--- config.mk ---
export PLATFORM = ihp-sg13g2
export DESIGN_NAME = knight_rider_decoder
export DESIGN_NICKNAME = d
export VERILOG_FILES = /design/src/rtl/knight_rider_pkg.sv /design/src/rtl/kr_onehot_idx.sv /design/src/rtl/knight_rider_decoder.sv
export SDC_FILE = /design/constraint.sdc
export NUM_CORES = 1
export LEC_CHECK = 0
export ABC_AREA = 1
export BUFFER_PORTS_ARGS = -buffer_cell sg13g2_buf_2
export CORE_MARGIN = 18
export CORE_UTILIZATION = 50
export DETAILED_ROUTE_END_ITERATION = 6
export PLACE_DENSITY = 0.72
export SYNTH_ARGS = -nofsm -noshare
export SYNTH_HDL_FRONTEND = slang
export SYNTH_SLANG_ARGS = --single-unit
--- constraint.sdc ---
create_clock -name clk_i -period 1.5 [get_ports clk_i]
set_input_delay 0.075 -clock clk_i [delete_from_list [all_inputs] [get_ports clk_i]]
set_output_delay 0.075 -clock clk_i [all_outputs]
set_load 0.1 [all_outputs]
--- src/rtl/knight_rider_pkg.sv ---
// Shared constants, FSM encoding and ring-index to LED mapping for the Knight Rider decoder.
package knight_rider_pkg;

  localparam int unsigned RING_W = 14;
  localparam int unsigned LED_W  = 8;

  typedef enum logic [1:0] {
    ST_IDLE  = 2'b00,
    ST_TRACK = 2'b01,
    ST_FAULT = 2'b10
  } kr_state_e;

  // Ring 0..7 walk up the LED bar, ring 8..13 walk back down over bits 6..1.
  function automatic logic [LED_W-1:0] idx_to_led(input logic [3:0] idx);
    logic [LED_W-1:0] led;
    led = '0;
    if (idx < 4'd8) begin
      led[idx[2:0]] = 1'b1;
    end else if (idx < 4'd14) begin
      led[3'(4'd14 - idx)] = 1'b1;
    end
    return led;
  endfunction

  function automatic logic idx_to_dir(input logic [3:0] idx);
    return (idx >= 4'd7);
  endfunction

endpackage

--- src/rtl/kr_onehot_idx.sv ---
// Combinational one-hot ring vector to binary index, with a one-hot-valid flag.
module kr_onehot_idx
  import knight_rider_pkg::*;
(
  input  logic [RING_W-1:0] ring_i,
  output logic [3:0]        idx_o,
  output logic              valid_o
);

  always_comb begin
    idx_o   = '0;
    valid_o = $onehot(ring_i);
    for (int unsigned k = 0; k < RING_W; k++) begin
      if (ring_i[k]) idx_o = 4'(k);
    end
  end

endmodule

--- src/rtl/knight_rider_decoder.sv ---
// Decodes a 14-bit one-hot ring counter into an 8-LED Knight Rider sweep,
// tracking sweep count and latching a sticky fault on illegal ring sequences.
module knight_rider_decoder
  import knight_rider_pkg::*;
#(
  parameter int unsigned SWEEP_W   = 8,
  parameter int unsigned RECOVER_N = 14
) (
  input  logic               clk_i,
  input  logic               sys_rst_ni,
  input  logic [RING_W-1:0]  ring_i,
  input  logic               hold_i,
  output logic [LED_W-1:0]   led_o,
  output logic               dir_o,
  output logic [SWEEP_W-1:0] sweep_cnt_o,
  output logic               err_o,
  output logic [1:0]         state_o
);

  localparam int unsigned      REC_W    = $clog2(RECOVER_N + 1);
  localparam logic [REC_W-1:0] REC_LAST = REC_W'(RECOVER_N - 1);

  kr_state_e          state_q, state_d;
  logic [RING_W-1:0]  r_prev;
  logic [REC_W-1:0]   rec_q, rec_d;
  logic [LED_W-1:0]   led_nxt, led_d;
  logic               dir_nxt, dir_d;
  logic [SWEEP_W-1:0] sweep_d;
  logic               err_d;
  logic [3:0]         idx;
  logic               valid;
  logic               legal_adv, legal_stall;

  kr_onehot_idx u_onehot_idx (
    .ring_i  (ring_i),
    .idx_o   (idx),
    .valid_o (valid)
  );

  assign legal_adv   = valid && (ring_i == {r_prev[RING_W-2:0], r_prev[RING_W-1]});
  assign legal_stall = valid && (ring_i == r_prev);
  assign state_o     = state_q;

  always_comb begin
    state_d = state_q;
    rec_d   = rec_q;
    sweep_d = sweep_cnt_o;
    err_d   = err_o;
    led_nxt = led_o;
    dir_nxt = dir_o;
    unique case (state_q)
      ST_IDLE: begin
        led_nxt = '0;
        if (valid) begin
          state_d = ST_TRACK;
          led_nxt = idx_to_led(idx);
          dir_nxt = idx_to_dir(idx);
        end
      end
      ST_TRACK: begin
        if (legal_adv || legal_stall) begin
          led_nxt = idx_to_led(idx);
          dir_nxt = idx_to_dir(idx);
          // Advancing onto bit 0 can only come from bit 13: one full sweep done.
          if (legal_adv && ring_i[0]) sweep_d = sweep_cnt_o + SWEEP_W'(1);
        end else begin
          state_d = ST_FAULT;
          err_d   = 1'b1;
          led_nxt = '0;
        end
      end
      ST_FAULT: begin
        led_nxt = '0;
        if (legal_adv) begin
          if (rec_q == REC_LAST) begin
            state_d = ST_TRACK;
            rec_d   = '0;
            led_nxt = idx_to_led(idx);
            dir_nxt = idx_to_dir(idx);
          end else begin
            rec_d = rec_q + REC_W'(1);
          end
        end else if (!legal_stall) begin
          rec_d = '0;
        end
      end
      default: state_d = ST_IDLE;
    endcase
    // Hold only freezes the visible pattern; tracking and fault logic keep running.
    led_d = hold_i ? led_o : led_nxt;
    dir_d = hold_i ? dir_o : dir_nxt;
  end

  always_ff @(posedge clk_i or negedge sys_rst_ni) begin
    if (!sys_rst_ni) begin
      state_q     <= ST_IDLE;
      r_prev      <= '0;
      rec_q       <= '0;
      led_o       <= '0;
      dir_o       <= 1'b0;
      sweep_cnt_o <= '0;
      err_o       <= 1'b0;
    end else begin
      state_q     <= state_d;
      r_prev      <= ring_i;
      rec_q       <= rec_d;
      led_o       <= led_d;
      dir_o       <= dir_d;
      sweep_cnt_o <= sweep_d;
      err_o       <= err_d;
    end
  end

endmodule

==> impl_metrics.csv, run 1 <==
group,metric,value,unit
sta,drv_fanout,0,
cells_and_area,fillers,441,
pwr,power_density,513,nW/um^2
global_routing,gr-usage-all-layers,0.0673,
routing,drc,0,
cells_and_area,finish.net_count,385,
worst_setup_path,cp_num_buf_inv,3,
yosys,synth_area,4280,sq um
die,io_pins,37,
pwr,swShare,0.278,
pwr,combinationalPowerShare,0.249,
cts,clock_sink_count,38,
sta,slew_viol_final,0,
routing,antenna_left,0,
min_path,hold_path.class,"input port to flop",
yosys,yosysWarningCount,1,
worst_setup_path,cp_cell_sequence,"xor2_1 -> nor3_2 -> nand4_1 -> nor4_2 -> buf_2 -> buf_1 -> nand2_2 -> buf_1 -> nor2_1 -> nand3_1 -> o21ai_1",
sta,final.setup.tns,0,ps
worst_setup_path,worst_ep_arrival_time,1520,ps
yosys,synth_mux_area_frac,0,
routing,vias,2027,
min_path,hold_path_depth,2,
yosys,ys_seq_area_frac,0.435,
yosys,ys_ff_latch,38,
worst_setup_path,cp_slowest_cell,"dfrbpq_2",
die,die-area,16500,sq um
worst_setup_path,worstSetupEndpointType,"flop",
routing,drtPass1Iterations,4,
global_routing,grt_pass1_wl,12200,um
sta,setup_violations,0,
global_routing,grt_pass1_vias,2052,
placed_design,gp_congestion,0.494,
pwr,irDropWorstVdd,4.91,mV
cells_and_area,antennaDiodeCount,0,
worst_setup_path,path_depth,11,
routing,wirelength,7550,um
sta,worst_pin_slew,234,ps
run,drv_cap,0,
sta,post-route-period-util,0.949,
routing,wl_metal2,4210,um
die,taps,0,
yosys,syn_nets,308,
sta,fmaxAchievable,702,MHz
routing,wire_per_inst,20.5,um
yosys,synth_xor_area_frac,0.146,
sta,hold_viol,0,
routing,first_iter_violations,118,
worst_setup_path,cp-start-kind,"flop",
cts,clk_pin_slew,50,ps
die,initial_core_util,0.512,
die,coreArea,8360,sq um
pwr,internal-power,1.86,mW
pwr,p_total,2.58,mW
sta,rsz0062_at_grt,"true",
cts,h-tree-depth,3,
worst_setup_path,slowest_delay,190,ps
cts,clk_latency,230,ps
yosys,synth-compound-area-share,0.0686,
die,fp.dieH,129,um
worst_setup_path,reg2reg_depth,11,
global_routing,antenna_found_initial,0,
routing,metal4WireLength,226,um
placed_design,hpwl,5830,um
global_routing,grt-ovfl-total,0,
sta,period_needed,1420,ps
pwr,p_leak,236,nW
yosys,yosys.area_share.simple,0.281,
routing,metal3WireLength,3120,um
die,die_x,129,um
pwr,switchingPower,0.718,mW
pwr,seqPwrFrac,0.577,
sta,fin_worst_skew,8.19,ps
global_routing,grt_max_degree,9,
placed_design,portBuffers,36,
yosys,synthDistinctLibCells,29,
worst_setup_path,worstSetupPathType,"flop to flop",
cells_and_area,drive_gt1_frac,0.209,
pwr,clock_power_share,0.174,
cts,root_buffer,"buf_4",
yosys,synthCells,291,
cts,numCtsBuffers,9,
worst_setup_path,cpMostUsedCell,"buf_1",
cts,cts_buffer_depth,2,
yosys,synth_comb_area_leader,"simple AND/OR/NAND/NOR gates",
die,rows,24,
worst_setup_path,cp_data_required_time,1590,ps
cells_and_area,area_growth_syn_to_layout,17.5,%
yosys,postSynthAreaPerCell,14.7,sq um
outcome,status,"finished, final reports clean",
worst_setup_path,cpLargestDelayFamily,"simple AND/OR/NAND/NOR gates",
yosys,synth-main-ff-cell,"dfrbpq_1",
sta,relSlewSlack,0.907,
routing,vias_per_cell,5.51,
worst_setup_path,worstPathMaxFanout,4,
cts,cts_tree,"done",
## repair_timing
action | in CTS | in global routing
gates resized for setup | 0 | 14
hold buffers | 8 | 1
endpoints found under the hold margin | 8 | 1
setup buffers | 0 | 3
setup endpoints to repair | 0 | 19
## worst register-to-register path, stage delays in order, from the launching register on
cell and delay (ps):
dfrbpq_2 190, xor2_1 110, nor3_2 110, nand4_1 120
nor4_2 150, buf_2 120, buf_1 80, nand2_2 80
buf_1 100, nor2_1 80, nand3_1 100, o21ai_1 50
## per-stage QoR
step | instance area, sq um | cells | setup WS, ps | hold WS [ps] | utilization
3_5_place_dp | 4660 | 345 | -32.6 | 209 | 0.557
4_1_cts | 4930 | 364 | 49.2 | 1.97 | 0.590
6_report | 5030 | 368 | 76.0 | 65.1 | 0.602
5_1_grt | 5030 | 368 | -72.8 | 49.0 | 0.602
2_1_floorplan | 4280 | 291 | 132 | 107 | -
3_3_place_gp | 4660 | 345 | -1.25 | 204 | 0.557
## cells by family after synthesis
| group | Yosys count |
|---|---|
| XOR/XNOR | 43 |
| AND/OR/NAND/NOR | 142 |
| flip-flops | 38 |
| buffers and inverters | 37 |
| AO/OA/AOI/OAI | 31 |
## cell type report
class                      instances  area, sq um  area share
multi-input combinational        216         2170       0.431
sequential                        38         1870       0.371
timing repair buffer              73          689       0.137
inverter                          30          165      0.0328
clock buffer                       9          131      0.0260
clock inverter                     2         10.9     0.00216
## cells in the mapped netlist, drive strengths merged, types with 5 or more instances
cell type / number / share of area
nand2: 66 / 0.12
nor3: 12 / 0.029
nand4: 6 / 0.015
dfrbpq: 38 / 0.43
nor2b: 6 / 0.014
buf: 7 / 0.032
nand2b: 5 / 0.011
nor2: 30 / 0.052
inv: 30 / 0.039
o21ai: 14 / 0.030
nand3: 11 / 0.023
xor2: 20 / 0.068
a21oi: 14 / 0.031
xnor2: 23 / 0.078
## layer usage
metal,share of wire,up-vias,track usage
Metal5,0,-,0
Metal4,0.030,0,0
Metal3,0.41,45,0.100
Metal2,0.56,869,0.178
Metal1,-,1113,-
## path summary, 6_finish.rpt
kind / startpoint / end / slack, ps
setup / recovery: r_prev[7] / rec_q[2] / 80
hold / removal: ring_i[1] / r_prev[1] / 70
setup reg to reg: r_prev[7] / rec_q[2] / 80
hold reg to reg: err_o / err_o / 290
max in group asynchronous: sys_rst_ni / sweep_cnt_o[2] / 990
min in group asynchronous: sys_rst_ni / r_prev[2] / 90
## state kept, by name, summed over array words and instances (netlist names)
signal	flops
state_o	2
dir_o	1
sweep_cnt_o	8
led_o	8
rec_q	4
r_prev	14
err_o	1
## placed cells by master, fill, tap and decap left out, drive strengths merged, types with 12 or more instances in the layout
| cell | synthesis | final |
|---|---|---|
| nor2 | 30 | 30 |
| nor3 | 12 | 12 |
| nand2 | 66 | 66 |
| o21ai | 14 | 14 |
| xnor2 | 23 | 23 |
| dfrbpq | 38 | 38 |
| inv | 30 | 32 |
| buf | 7 | 73 |
| xor2 | 20 | 20 |
| a21oi | 14 | 14 |
## power by group through the flow
stage | Combinational (mW) | Sequential (mW) | Clock [mW]
after floorplan | 0.279 | 1.69 | 0
after global placement | 0.606 | 1.51 | 0
after detailed placement | 0.613 | 1.50 | 0
after CTS | 0.628 | 1.49 | 0.456
after global routing | 0.703 | 1.49 | 0.500
final | 0.643 | 1.49 | 0.450
Power figures use the tool's default switching activity.
==> run 2: changes to the inputs <==
- CORE_UTILIZATION: 50 -> 49
- PLACE_DENSITY: 0.72 -> 0.7
- RECOVER_POWER: not set -> 50
- SYNTH_HIERARCHICAL: not set -> 1
==> run 2 against run 1 <==
  * The flow now finishes with violations (setup timing)
  * Sequential power barely moved
  * Routed wire length is 28% higher
  * Critical path depth up 10
  * Via count rose by 31%
  * Clock skew is 1.1 ps lower
  * Critical path type is now input port to flop
  * Critical endpoint is now rec_q[0]
  * Largest power group unchanged
==> impl_metrics.csv, run 2 <==
group,metric,value,unit
run,drv_cap,0,
worst_setup_path,worst_r2r_endpoint,"rec_q[0]",
cells_and_area,multiInputGateArea,2610,sq um
sta,drv_fanout,0,
cts,cts_buffer_depth,2,
cells_and_area,antennaDiodeCount,0,
routing,antenna_left,0,
yosys,synth-main-ff-cell,"dfrbpq_1",
cts,clk_latency,220,ps
die,die-area,17800,sq um
yosys,synthCells,364,
cells_and_area,final_cell_mix,"nand2_1, buf_1, dfrbpq_1",
cells_and_area,final_common_cell,"nand2_1",
routing,vias,2647,
cells_and_area,largest_reg_flops,14,
sta,setup_violations,22,
yosys,yosys-top-cells-count,"nand2_1, dfrbpq_1, nor2_1, inv_1, nand3_1",
pwr,p_leak,236,nW
min_path,hold_path_depth,2,
routing,first_iter_violations,177,
routing,wirelength,9700,um
global_routing,grt_pass1_wl,15300,um
global_routing,grt_pass1_vias,2578,
cells_and_area,largestRegisters,"r_prev x14, led_o x8, sweep_cnt_o x8",
cells_and_area,seqCellArea,1860,sq um
yosys,synth_top_area_cell,"dfrbpq_1",
routing,drc,0,
placed_design,gp_congestion,0.528,
sta,fmaxAchievable,624,MHz
worst_setup_path,worst_ep_arrival_time,1700,ps
placed_design,hpwl,7530,um
global_routing,antenna_found_initial,0,
sta,worst_pin_slew,220,ps
die,io_pins,37,
cts,numCtsBuffers,9,
worst_setup_path,r2r_slack,290,ps
pwr,irDropWorstVdd,4.50,mV
sta,final.setup.tns,-1590,ps
yosys,yosysWarningCount,4,
yosys,ys_seq_area_frac,0.400,
die,coreArea,9160,sq um
placed_design,portBuffers,36,
sta,hold_viol,0,
sta,relSlewSlack,0.912,
pwr,power_density,448,nW/um^2
min_path,hold_path.class,"input port to flop",
sta,setup_slack,-101,ps
worst_setup_path,cp-start-kind,"input port",
cells_and_area,fin_util,0.639,
cts,clock_sink_count,38,
cts,clk_pin_slew,50,ps
cells_and_area,finish.net_count,495,
cells_and_area,largest-register,"r_prev",
die,rows,25,
sta,post-route-period-util,1.07,
placed_design,dp_cells,452,
yosys,synth_area,4660,sq um
sta,whs,45.0,ps
die,initial_core_util,0.508,
routing,vias_per_cell,5.54,
global_routing,grt-ovfl-total,0,
routing,drtPass1Iterations,4,
yosys,syn_nets,381,
outcome,status,"complete, but fails checks",
yosys,postSynthAreaPerCell,12.8,sq um
worst_setup_path,worstSetupPathType,"input port to flop",
worst_setup_path,worstSetupEndpointType,"flop",
global_routing,grt_max_degree,9,
cells_and_area,fillers,504,
pwr,p_total,2.62,mW
cts,h-tree-depth,3,
worst_setup_path,cp_data_required_time,1600,ps
global_routing,gr-usage-all-layers,0.0758,
cells_and_area,layoutNonFillerInstCount,478,
yosys,ys_ff_latch,38,
outcome,violations,"setup timing",
yosys,synthDistinctLibCells,24,
die,taps,0,
yosys,yosysMostFrequentCell,"nand2_1",
sta,period_needed,1600,ps
cells_and_area,drive_gt1_frac,0.236,
yosys,yosysTopAreaCellShare,0.400,
min_path,hp-start,"ring_i[12]",
worst_setup_path,reg2reg_depth,10,
sta,fin_worst_skew,7.12,ps
routing,wire_per_inst,20.3,um
sta,rsz0062_at_grt,"true",
worst_setup_path,r2r-start,"r_prev[0]",
sta,slew_viol_final,0,
cts,root_buffer,"buf_4",
die,die_x,133,um
die,fp.dieH,133,um
min_path,holdPathEnd,"r_prev[12]",
cts,cts_tree,"done",
worst_setup_path,worstPathMaxFanout,6,
yosys,synth.area.top_cells,"dfrbpq_1, nand2_1, xnor2_1",
cells_and_area,area_growth_syn_to_layout,25.7,%
run 2: changes by cell type after synthesis, sizes merged, moves of 7 or more:
cell | before | now
buf | 7 | 0
inv | 30 | 47
nand3 | 11 | 26
xor2 | 20 | 10
nand2 | 66 | 122
nor2 | 30 | 39
run 2: kinds of logic after synthesis:
group | Yosys count | synth area share
muxes | 1 | 0.00390
xor gates and xnor gates | 29 | 0.0904
buffers and inverters | 47 | 0.0612
AOI/OAI and AO/OA | 33 | 0.0670
and+or+nand+nor | 216 | 0.378
DFF | 38 | 0.400
run 2: how the worst max path moves through the flow:
stage / from / endpoint / slack (ps) / cells after the start
floorplan: ring_i[8] / sweep_cnt_o[3] / 10 / 19
global placement: ring_i[9] / led_o[7] / -260 / 21
detailed placement: ring_i[8] / led_o[7] / -320 / 22
CTS: ring_i[9] / rec_q[0] / 4 / 20
global route: ring_i[8] / rec_q[1] / -220 / 21
finish: ring_i[9] / rec_q[0] / -100 / 21
run 2: final cells by class:
type,count,area share
Inverter,47,0.0518
Clock inverter,2,0.00186
Clock buffer,9,0.0223
Timing Repair Buffer,103,0.160
Sequential cell,38,0.318
Multi-Input combinational cell,279,0.446
run 2: critical path, cell delays in order:
cell     delay, ps
buf_8           60
inv_4           20
nand2_2         30
nand3_1        180
nand2_2         90
nand2_2         70
nand2_2         50
nand2_2         60
buf_2           80
a21oi_2         60
nand2_2         60
nor2b_2        100
inv_2           60
a21oi_2         60
nand4_1        130
nor2_2          80
nand2_2        100
inv_2           50
o21ai_1         60
buf_2          110
mux2_1         110
run 2: metal layers:
| metal | wire length [um] | GRT usage | part of all wire | up-vias |
|---|---|---|---|---|
| Metal2 | 5130 | 0.201 | 0.53 | 1133 |
| Metal3 | 3750 | 0.109 | 0.39 | 107 |
| Metal4 | 775 | 0.00640 | 0.080 | 4 |
| Metal5 | 45 | 0 | 0.0046 | - |
| Metal1 | - | - | - | 1403 |
run 2: power breakdown:
part / total, mW / switching (mW) / internal [mW]
Sequential: 1.49 / 0.0417 / 1.45
Combinational: 0.676 / 0.469 / 0.207
Clock: 0.453 / 0.229 / 0.224
Total: 2.62 / 0.739 / 1.88
run 2: repair_timing:
| action | in CTS | in global routing |
|---|---|---|
| setup endpoints to repair | 20 | 24 |
| resized for setup | 13 | 27 |
| setup buffers | 9 | 7 |
| pin swaps | 16 | 29 |
| gates cloned | 0 | 0 |
| hold buffers | 1 | 0 |
| hold endpoints to repair | 1 | 0 |
run 2: metrics by stage:
step | instance area (sq um) | setup WS, ps
4_1_cts | 5680 | 3.92
5_1_grt | 5850 | -220
3_3_place_gp | 5370 | -260
6_report | 5850 | -101
3_5_place_dp | 5370 | -317
2_1_floorplan | 4660 | 10.2
==> run 3: changes to the inputs <==
==> constraint.sdc (replaced) <==
create_clock -name clk_i -period 1.5 [get_ports clk_i]
set_input_delay 0.45 -clock clk_i [delete_from_list [all_inputs] [get_ports clk_i]]
set_output_delay 0.45 -clock clk_i [all_outputs]
set_load 0.1 [all_outputs]
==> run 3 against run 2 <==
  * The flow still finishes with violations (setup timing)
  * Highest routed layer unchanged
  * Flip-flop and latch count is the same
  * Critical path type unchanged
  * Largest power group unchanged
  * Via count grew 0.60%
  * First-iteration DRC count grew 27%
  * Critical path depth is the same
  * Die area is the same
  * Worst hold slack gained 240 ps
  * Sequential share of layout area shrank 0.90 points
  * Non-clock buffer count grew 19
  * Register-to-register slack gained 30 ps
  * Clock skew grew 1.4 ps
  * Sequential power is essentially flat
  * Final area grew 2.9%
==> impl_metrics.csv, run 3 (same netlist as run 2, synthesis figures left out) <==
group,metric,value,unit
outcome,status,"complete, but fails checks",
outcome,violations,"setup timing",
die,rows,25,
cts,holdBufCountCts,0,
die,die_x,133,um
worst_setup_path,cp_cell_sequence,"buf_16 -> nand2_2 -> nand3_1 -> nand3_1 -> nand2_1 -> nor2_2 -> nand2_2 -> a21oi_2 -> nand2_2 -> nor2b_2 -> buf_1 -> nand2_2 -> nor2_2 -> nand2_2 -> nor2_2 -> nand3_1 -> nand2_1 -> nand2_2 -> nand2_2 -> nand3_1 -> nand2_1",
cells_and_area,largest_reg_flops,14,
die,io_pins,37,
pwr,combinationalPowerShare,0.260,
pwr,p_total,2.63,mW
global_routing,grt-ovfl-total,0,
global_routing,antenna_found_initial,0,
worst_setup_path,cp-start-kind,"input port",
sta,post-route-period-util,1.28,
sta,fin_worst_skew,8.50,ps
cts,cts_buffer_depth,2,
cts,root_buffer,"buf_4",
pwr,switchingPower,0.744,mW
cts,numCtsBuffers,9,
global_routing,gr-usage-all-layers,0.0768,
cells_and_area,largest-register,"r_prev",
cts,h-tree-depth,3,
worst_setup_path,worst_ep_arrival_time,2030,ps
die,fp.dieH,133,um
pwr,swShare,0.283,
cts,clk_latency,230,ps
run,drv_cap,0,
sta,drv_fanout,0,
routing,vias,2663,
sta,setup_slack,-417,ps
die,die-area,17800,sq um
placed_design,placedInstanceArea,5590,sq um
worst_setup_path,worstSetupEndpointType,"flop",
sta,relSlewSlack,0.904,
cells_and_area,area_growth_syn_to_layout,29.3,%
routing,wire_per_inst,19.4,um
routing,drtPass1Iterations,4,
placed_design,portBuffers,36,
cells_and_area,largestRegisters,"r_prev x14, led_o x8, sweep_cnt_o x8",
cells_and_area,fin_area,6020,sq um
sta,period_needed,1920,ps
sta,worst_pin_slew,240,ps
pwr,p_leak,227,nW
worst_setup_path,worstSetupPathType,"input port to flop",
routing,wirelength,9660,um
global_routing,grt_pass1_vias,2531,
pwr,clock_power_share,0.175,
global_routing,grt_pass1_wl,15300,um
worst_setup_path,cp_data_required_time,1610,ps
sta,whs,284,ps
pwr,seqPwrFrac,0.566,
worst_setup_path,cpMostUsedCell,"nand2_2",
pwr,irDropWorstVdd,12.3,mV
worst_setup_path,worstPathMaxFanout,8,
routing,first_iter_violations,224,
cts,clock_sink_count,38,
cells_and_area,final_common_cell,"nand2_1",
sta,slew_viol_final,0,
cells_and_area,antennaDiodeCount,0,
cts,cts_tree,"done",
cells_and_area,drive_gt1_frac,0.215,
pwr,internal-power,1.88,mW
cts,clk_pin_slew,40,ps
cells_and_area,fillers,504,
worst_setup_path,cp_slowest_cell,"nand3_1",
pwr,power_density,436,nW/um^2
routing,drc,0,
die,taps,0,
worst_setup_path,slowest_delay,170,ps
sta,rsz0062_at_grt,"true",
placed_design,hpwl,7600,um
routing,antenna_left,0,
sta,hold_viol,0,
die,initial_core_util,0.508,
min_path,hold_path.class,"flop to flop",
sta,fmaxAchievable,522,MHz
die,coreArea,9160,sq um
sta,final.setup.tns,-8780,ps
cells_and_area,finish.net_count,514,
global_routing,grt_max_degree,9,
routing,vias_per_cell,5.36,
cells_and_area,final_cell_mix,"nand2_1, buf_1, dfrbpq_1",
placed_design,gp_congestion,0.466,
sta,setup_violations,24,
## run 3: layout make-up
class | instances | area [sq um] | share of cell area
multi-input combinational | 279 | 2600 | 0.431
inverter | 47 | 314 | 0.0521
clock inverter | 2 | 10.9 | 0.00181
timing repair buffer | 122 | 1110 | 0.184
clock buffer | 9 | 131 | 0.0217
sequential | 38 | 1860 | 0.309
## run 3: timing repair
item / CTS / global route
endpoints found under the setup margin: 24 / 24
endpoints found under the hold margin: 0 / 0
gates resized for setup: 21 / 17
pin swaps: 28 / 13
setup buffers: 5 / 4
## run 3: worst max-delay path: cells and delay by family
kind / cells / cell delay [ps]
buf+inv: 2 / 170
compound gates: 1 / 80
simple gates: 18 / 1330
## run 3: per-stage QoR
step / setup slack [ps] / utilization / cells
3_3_place_gp: -629 / 0.610 / 478
6_report: -417 / 0.657 / 497
5_1_grt: -562 / 0.657 / 497
4_1_cts: -312 / 0.645 / 493
3_5_place_dp: -672 / 0.610 / 478
2_1_floorplan: -343 / - / 364
## run 3: layer usage
metal | global-route usage | vias to the layer above | routed length (um)
Metal1 | - | 1439 | -
Metal3 | 0.102 | 81 | 3620
Metal5 | 0 | - | 20
Metal4 | 0.00107 | 3 | 507
Metal2 | 0.220 | 1140 | 5510
## run 3: power by group through the flow
stage	sequential (mW)	clock (mW)	combinational, mW
2_1_floorplan	1.69	0	0.237
3_3_place_gp	1.50	0	0.627
3_5_place_dp	1.50	0	0.636
4_1_cts	1.49	0.477	0.660
5_1_grt	1.49	0.525	0.740
6_report	1.49	0.459	0.682
## run 3: worst paths after layout
path | from | endpoint | slack [ps] | cells after the start
hold / removal | err_o | err_o | 280 | 1
setup reg to reg | r_prev[1] | rec_q[0] | 320 | 12
setup / recovery | ring_i[9] | led_o[0] | -420 | 21
min in group asynchronous | sys_rst_ni | r_prev[2] | 630 | 2
hold reg to reg | err_o | err_o | 280 | 1
max in group asynchronous | sys_rst_ni | sweep_cnt_o[7] | 520 | 3
